--- config.mk ---
export PLATFORM = asap7
export DESIGN_NAME = ts_ctrl
export DESIGN_NICKNAME = d
export VERILOG_FILES = /design/src/rtl/ts_ctrl.sv
export SDC_FILE = /design/constraint.sdc
export NUM_CORES = 1
export LEC_CHECK = 0
export BUFFER_PORTS_ARGS = -buffer_cell BUFx4_ASAP7_75t_R
export CAP_MARGIN = 10
export CORE_MARGIN = 0.75
export CORE_UTILIZATION = 30
export CORNER = BC
export CTS_CLUSTER_DIAMETER = 5
export CTS_CLUSTER_SIZE = 20
export DETAILED_ROUTE_END_ITERATION = 8
export PLACE_DENSITY = 0.58
export SYNTH_ARGS = -nofsm -noshare
export SYNTH_HDL_FRONTEND = slang
export SYNTH_SLANG_ARGS = --single-unit
--- constraint.sdc ---
# times in ps, capacitances in fF
create_clock -name clk350 -period 150 [get_ports clk350]
set_clock_uncertainty 5 [all_clocks]
set_input_delay 22.5 -clock clk350 [delete_from_list [all_inputs] [get_ports clk350]]
set_output_delay 22.5 -clock clk350 [all_outputs]
set_load 1 [all_outputs]
--- src/rtl/ts_ctrl.sv ---
// rtl/ts_ctrl.sv - TurboSound bus decode, chip-select command capture and AY clock divider
module ts_ctrl #(
  parameter int NUM_CHIPS = 2,
  parameter int CLK_DIV   = 2
) (
  input  logic                 clk350,
  input  logic                 reset,
  input  logic                 a1,
  input  logic                 a14,
  input  logic                 a15,
  input  logic                 m1,
  input  logic                 iorq,
  input  logic                 wr,
  input  logic [7:0]           d,
  output logic                 bc1,
  output logic                 bdir,
  output logic [NUM_CHIPS-1:0] cs_n,
  output logic                 clk_ay,
  output logic [1:0]           sel
);

  // Chip 0 is selected out of reset.
  localparam logic [NUM_CHIPS-1:0] CS_RST   = ~NUM_CHIPS'(1);
  localparam logic [4:0]           DIV_LAST = 5'(CLK_DIV - 1);
  localparam logic [4:0]           DIV_HALF = 5'(CLK_DIV / 2);

  logic                 ssg;
  logic                 bc1_raw;
  logic                 bdir_raw;
  logic                 addr_wr;
  logic                 cmd_byte;
  logic                 cmd_hit;
  logic                 capture;
  logic [1:0]           idx;
  logic                 idx_ok;
  logic [NUM_CHIPS-1:0] cs_d;
  logic [4:0]           cnt_d;

  logic                 cmd_hit_q;
  logic                 run_q;
  logic [4:0]           cnt_q;
  logic                 clk_ay_q;
  logic [NUM_CHIPS-1:0] cs_n_q;
  logic [1:0]           sel_q;

  // Raw port decode and command-byte detection.
  always_comb begin
    ssg      = a15 & ~a1 & ~iorq;
    bc1_raw  = ssg & a14 & m1;
    bdir_raw = ssg & ~wr;
    addr_wr  = bc1_raw & bdir_raw;
    cmd_byte = (d[7:3] == 5'b11111);
    cmd_hit  = addr_wr & cmd_byte;
    capture  = cmd_hit & ~cmd_hit_q;
    idx      = ~d[1:0];
    idx_ok   = ({1'b0, idx} < 3'(NUM_CHIPS));
  end

  // Command bytes never reach the chips; everything else passes straight through.
  always_comb begin
    bc1  = bc1_raw & ~cmd_hit;
    bdir = bdir_raw & ~cmd_hit;
  end

  // One-hot active-low select for the commanded chip.
  always_comb begin
    cs_d = '1;
    for (int i = 0; i < NUM_CHIPS; i++) begin
      cs_d[i] = (idx != 2'(i));
    end
  end

  // Divider next count, wrapping at CLK_DIV-1.
  always_comb begin
    cnt_d = (cnt_q == DIV_LAST) ? 5'd0 : cnt_q + 5'd1;
  end

  // Edge-detected command capture; out-of-range chip indices are ignored entirely.
  always_ff @(posedge clk350 or negedge reset) begin
    if (!reset) begin
      cmd_hit_q <= 1'b0;
      cs_n_q    <= CS_RST;
      sel_q     <= 2'd0;
      run_q     <= 1'b1;
    end else begin
      cmd_hit_q <= cmd_hit;
      if (capture && idx_ok) begin
        cs_n_q <= cs_d;
        sel_q  <= idx;
        run_q  <= d[2];
      end
    end
  end

  // AY clock divider; halting parks the count at 0 so a restart begins a fresh low half.
  always_ff @(posedge clk350 or negedge reset) begin
    if (!reset) begin
      cnt_q    <= 5'd0;
      clk_ay_q <= 1'b0;
    end else if (run_q) begin
      cnt_q    <= cnt_d;
      clk_ay_q <= (cnt_d >= DIV_HALF);
    end else begin
      cnt_q    <= 5'd0;
      clk_ay_q <= 1'b0;
    end
  end

  assign cs_n   = cs_n_q;
  assign sel    = sel_q;
  assign clk_ay = clk_ay_q;

endmodule

Word-level counts from Yosys, hierarchy flattened

Index checks and enable logic that the tools add are counted.

Word-level logic and storage cells: 33
Bits of input ports: 16
Output and inout port bits: 7
Register bits after elaboration: 12

Add/subtract/negate cells: 1
$lt $le $gt $ge: 2
Reduce and logical (&&, ||, !) cells: 2
Equal/unequal tests: 3
Muxes and demuxes: 3
Bitwise operators: 16

Operators with widths:

| kind                                                | number |
|---|---|
| bitwise AND 1 bit                                   | 10 |
| 2-to-1 mux 5 bit                                    | 2 |
| adder 5 x 1 -> 5 bit, second input constant         | 1 |
| == test 5 x 1 -> 1 bit, second input constant       | 1 |
| == test 5 bit, second input constant                | 1 |
| >= comparator 5 x 1 -> 1 bit, second input constant | 1 |
| NOT 1 bit                                           | 5 |
| less-than comparator 2 bit, second input constant   | 1 |
| != test 2 x 1 -> 1 bit, second input constant       | 1 |
| NOT 2 bit                                           | 1 |
| nonzero test 2 bit                                  | 1 |
| logical AND 1 bit                                   | 1 |
| 2-to-1 mux 1 bit                                    | 1 |

Logic depth before layout (Yosys ltp)

Depth after elaboration: 9
Mapped depth: 4
Depth with buffers taken out: 4

Least setup slack after synthesis

Ideal clock, no wire load.

Path type: register to register
Start: register cnt_q[1]
End: register cnt_q[3]
Stages on the path, launching flop included: 4
Path buffers: 0
Data required time: 130.4 ps
Setup slack: 6.6 ps
Setup time: 14.6 ps
Clock period less this slack: 143.4 ps
Arrival: 123.8 ps
Cells stage by stage: DFFASRHQNx1 > OR3x1 > XOR2x2 > AND2x2

Longest elaborated chain between the ends: 3
Elaborated cells between the ends (all ways): 4
Those cells by class: add/sub: 1; eq/ne: 1; mux: 2

Ends and longest elaborated chain:

| what                                                                  | line | text |
|---|---|---|
| start: declaration                                                    | 41   | `logic [4:0] cnt_q;` |
| start signal: assignment                                              | 101  | `cnt_q <= cnt_d;` |
| adder 5 x 1 -> 5 bit / == test 5 x 1 -> 1 bit (equally long branches) | 75   | `cnt_d = (cnt_q == DIV_LAST) ? 5'd0 : cnt_q + 5'd1;` |
| 2-to-1 mux 5 bit *                                                    | 75   |  |
| 2-to-1 mux 5 bit *                                                    | 100  | `end else if (run_q) begin` |

Every way passes the cells marked *; elsewhere a longest branch is shown, timed or not.
A chain may end at the register's enable or synchronous reset.

Worst setup path in the final report

Start: input d[7]
End: output bdir

Longest elaborated chain between the ends: 4

Ends and longest elaborated chain:

| what               | line | text |
|---|---|---|
| start: declaration | 14   | `input logic [7:0] d,` |
| == test 5 bit      | 52   | `cmd_byte = (d[7:3] == 5'b11111);` |
| bitwise AND 1 bit  | 53   | `cmd_hit = addr_wr & cmd_byte;` |
| NOT 1 bit          | 62   | `bdir = bdir_raw & ~cmd_hit;` |
| bitwise AND 1 bit  | 62   |  |
| end: declaration   | 16   | `output logic bdir,` |

Every way passes these cells.

==> flow_summary_export.csv <==
group,metric,value,unit
final_layout,multi_input_comb_area,3.76,um2
synth,avgSynthCellArea,0.151,um2
routing,detail_route.wl_per_cell,1.10,um
floorplanning,chipHeight,6.95,um
sta,period_minus_slack,147,ps
routing,drt_wl_total,154,um
pwr,clkPwrFrac,38.7,%
clocking,cts_tree,"done",
pwr,p_int,0.000116,W
critical_path,start_kind,"primary input",
sta,setup_violations,0,
routing,wl_m3,66,um
critical_path,end_kind,"output pin",
synth,syn-cell-area,8.92,um2
routing,vias_per_cell,4.86,
clocking,cts.root.buffer_cell,"BUFx2",
final_layout,regArea,4.55,um2
clocking,clkTransAtPathRegs,16,ps
final_layout,nets,120,
min_path,hold_path.class,"in2reg",
pwr,leakage,7.27,nW
global_route,grt_first_pass_wirelength,277,um
global_route,grtUsageTotal,4.43,%
clocking,post_cts_resized,0,
floorplanning,ioPinCount,23,
sta,worst_pin_slew,34.4,ps
placement,postPlaceCellArea,13.1,um2
pwr,power.share.switching,30.0,%
floorplanning,die_w,6.95,um
synth,ys_ff_latch,12,
pwr,power_switching,0.0000495,W
routing,vias,680,
routing,ant_nets,0,
routing,drt-m2-wl,59,um
final_layout,fill_cells,160,
pwr,power_density,12200,nW/um2
clocking,max-clock-path-buffers,2,
clocking,clkSinkCount,12,
sta,finalCritPeriodShare,97.9,%
sta,fmax,6810,MHz
final_layout,design_area,13.5,um2
placement,dp_hpwl,126,um
outcome,outcome,"finished, final reports clean",
global_route,grt_max_degree,11,
clocking,cts_hold_buf,3,
sta,finalMaxSlewViolations,0,
clocking,cts-htree-levels,1,
critical_path,cp_max_fo,5,
clocking,cts_made_buffers,3,
final_layout,antenna_cells,0,
placement,portBuffers,22,
sta,relSlewSlack,89.3,%
critical_path,worstSetupPathType,"in2out",
pwr,p_comb_share,17.4,%
routing,first_pass_iters,2,
final_layout,drive_gt1_share,43.1,%
routing,route.m4.wl,15,um
global_route,grt_pass1_vias,690,
synth,yosysWarnings,1,
flow_run,maxCapViolCount,0,
sta,final_hold_viol_count,0,
global_route,overflow,0,
final_layout,area_growth,51.8,%
sta,grt_setup_unrepaired,"no",
placement,place.gp.congestion,0.467,
final_layout,postLayoutCoreUtil,48.9,%
routing,top_layer_used,"M5",
synth,synthesis.instances,59,
pwr,peakVddDrop,4.17,mV
floorplanning,row_count,19,
routing,drtIter0Drc,9,
clocking,postCtsSetupRepairBufs,0,
synth,synth_cell_types,19,
sta,setup_tns,0,ps
critical_path,cp.required,123,ps
clocking,clock_latency,30,ps
synth,synth-seq-area-share,51.0,%
critical_path,worstPathArrival,119,ps
floorplanning,dieArea,48.3,um2
floorplanning,start_util,32.2,%
routing,remaining_drc_errors,0,
floorplanning,core_area,27.7,um2
pwr,seqPwrFrac,43.8,%
[state kept, by name (all words and copies together), names as in the netlist]
name	cells
clk_ay	1
sel	2
run_q	1
cnt_q	5
cmd_hit_q	1
cs_n	2
[cell usage in the layout, fill, tap and decap left out]
cell,instances
AND2x2,3
AND3x1,4
AND3x4,2
AND4x2,1
AND5x1,2
AND5x2,1
AO21x1,2
AO21x2,1
AOI21x1,3
BUFx2,6
BUFx3,4
BUFx4,22
DFFASRHQNx1,12
INVx1,13
NAND2x2,1
NOR2x1,3
OA21x2,2
OAI21x1,2
OR3x1,3
OR4x1,2
TIEHIx1,12
XOR2x2,1
[per-layer routing]
layer  global-route usage [%]  vias to the layer above
M1                          -                      271
M5                       2.56                        0
M3                       7.47                       34
M2                       9.25                      358
M4                       2.91                       17
M7                          0                        -
M6                          0                        0
[cells by family (layout without fill, tap and decap cells)]
| group | after synthesis | in the layout | synth area share (%) |
|---|---|---|---|
| flops | 12 | 12 | 51.0 |
| buf+inv | 13 | 45 | 6.37 |
| compound gates | 10 | 10 | 11.9 |
| other cells | 1 | 12 | 0.490 |
| xor+xnor | 1 | 1 | 1.80 |
| simple gates | 22 | 22 | 28.4 |
[path summary, 6_finish.rpt]
path / slack, ps / end / cells after the start / from
min: 3 / cmd_hit_q / 2 / a15
max in group asynchronous: 99 / sel[1] / 4 / reset
min in group asynchronous: 6 / cs_n[1] / 3 / reset
max: 3 / bdir / 5 / d[7]
min reg2reg: 36 / cs_n[0] / 1 / cs_n[0]
max reg2reg: 12 / cnt_q[3] / 3 / cnt_q[2]
[metrics by stage]
stage                     cells   power, W  setup WS (ps)  hold slack (ps)
final                       140   0.000165           3.12             3.33
after global routing        140   0.000172          0.503             2.00
after CTS                   140   0.000166           2.89             2.95
after detailed placement    134   0.000102           1.75             26.7
after global placement      134   0.000101           2.04             26.6
after floorplan              70  0.0000811           6.57            -8.29
[critical path, cell delays in order]
cell and delay, ps:
BUFx4 15, AND5x2 30, AND3x4 25, NOR2x1 8, BUFx4 18
[final cells by class]
type	count	share of cell area, %
Multi-Input combinational cell	33	27.8
Tap cell	38	8.18
Inverter	13	4.20
Sequential cell	12	33.6
Timing Repair Buffer	29	20.8
Tie cell	12	3.88
Clock buffer	3	1.61
[synthesized netlist by cell type]
master,count,area (um2)
AO21x1,2,0.175
DFFASRHQNx1,12,4.55
NAND2x2,1,0.146
AND5x1,2,0.233
AND4x2,1,0.117
NOR2x1,3,0.262
OA21x2,2,0.204
AOI21x1,3,0.350
AND3x4,2,0.408
XOR2x2,1,0.160
OAI21x1,2,0.233
OR4x1,2,0.204
INVx1,13,0.569
AO21x2,1,0.102
AND2x2,3,0.262
AND3x1,4,0.350
OR3x1,3,0.262
TIEHIx1,1,0.0437
AND5x2,1,0.292
[power by group through the flow]
stage | Combinational (W) | Clock (W) | Sequential, W
floorplan | 0.00000667 | 0 | 0.0000744
global placement | 0.0000271 | 0 | 0.0000743
detailed placement | 0.0000272 | 0 | 0.0000743
CTS | 0.0000290 | 0.0000650 | 0.0000724
global route | 0.0000306 | 0.0000690 | 0.0000723
finish | 0.0000288 | 0.0000639 | 0.0000724
Power figures use the tool's default switching activity.
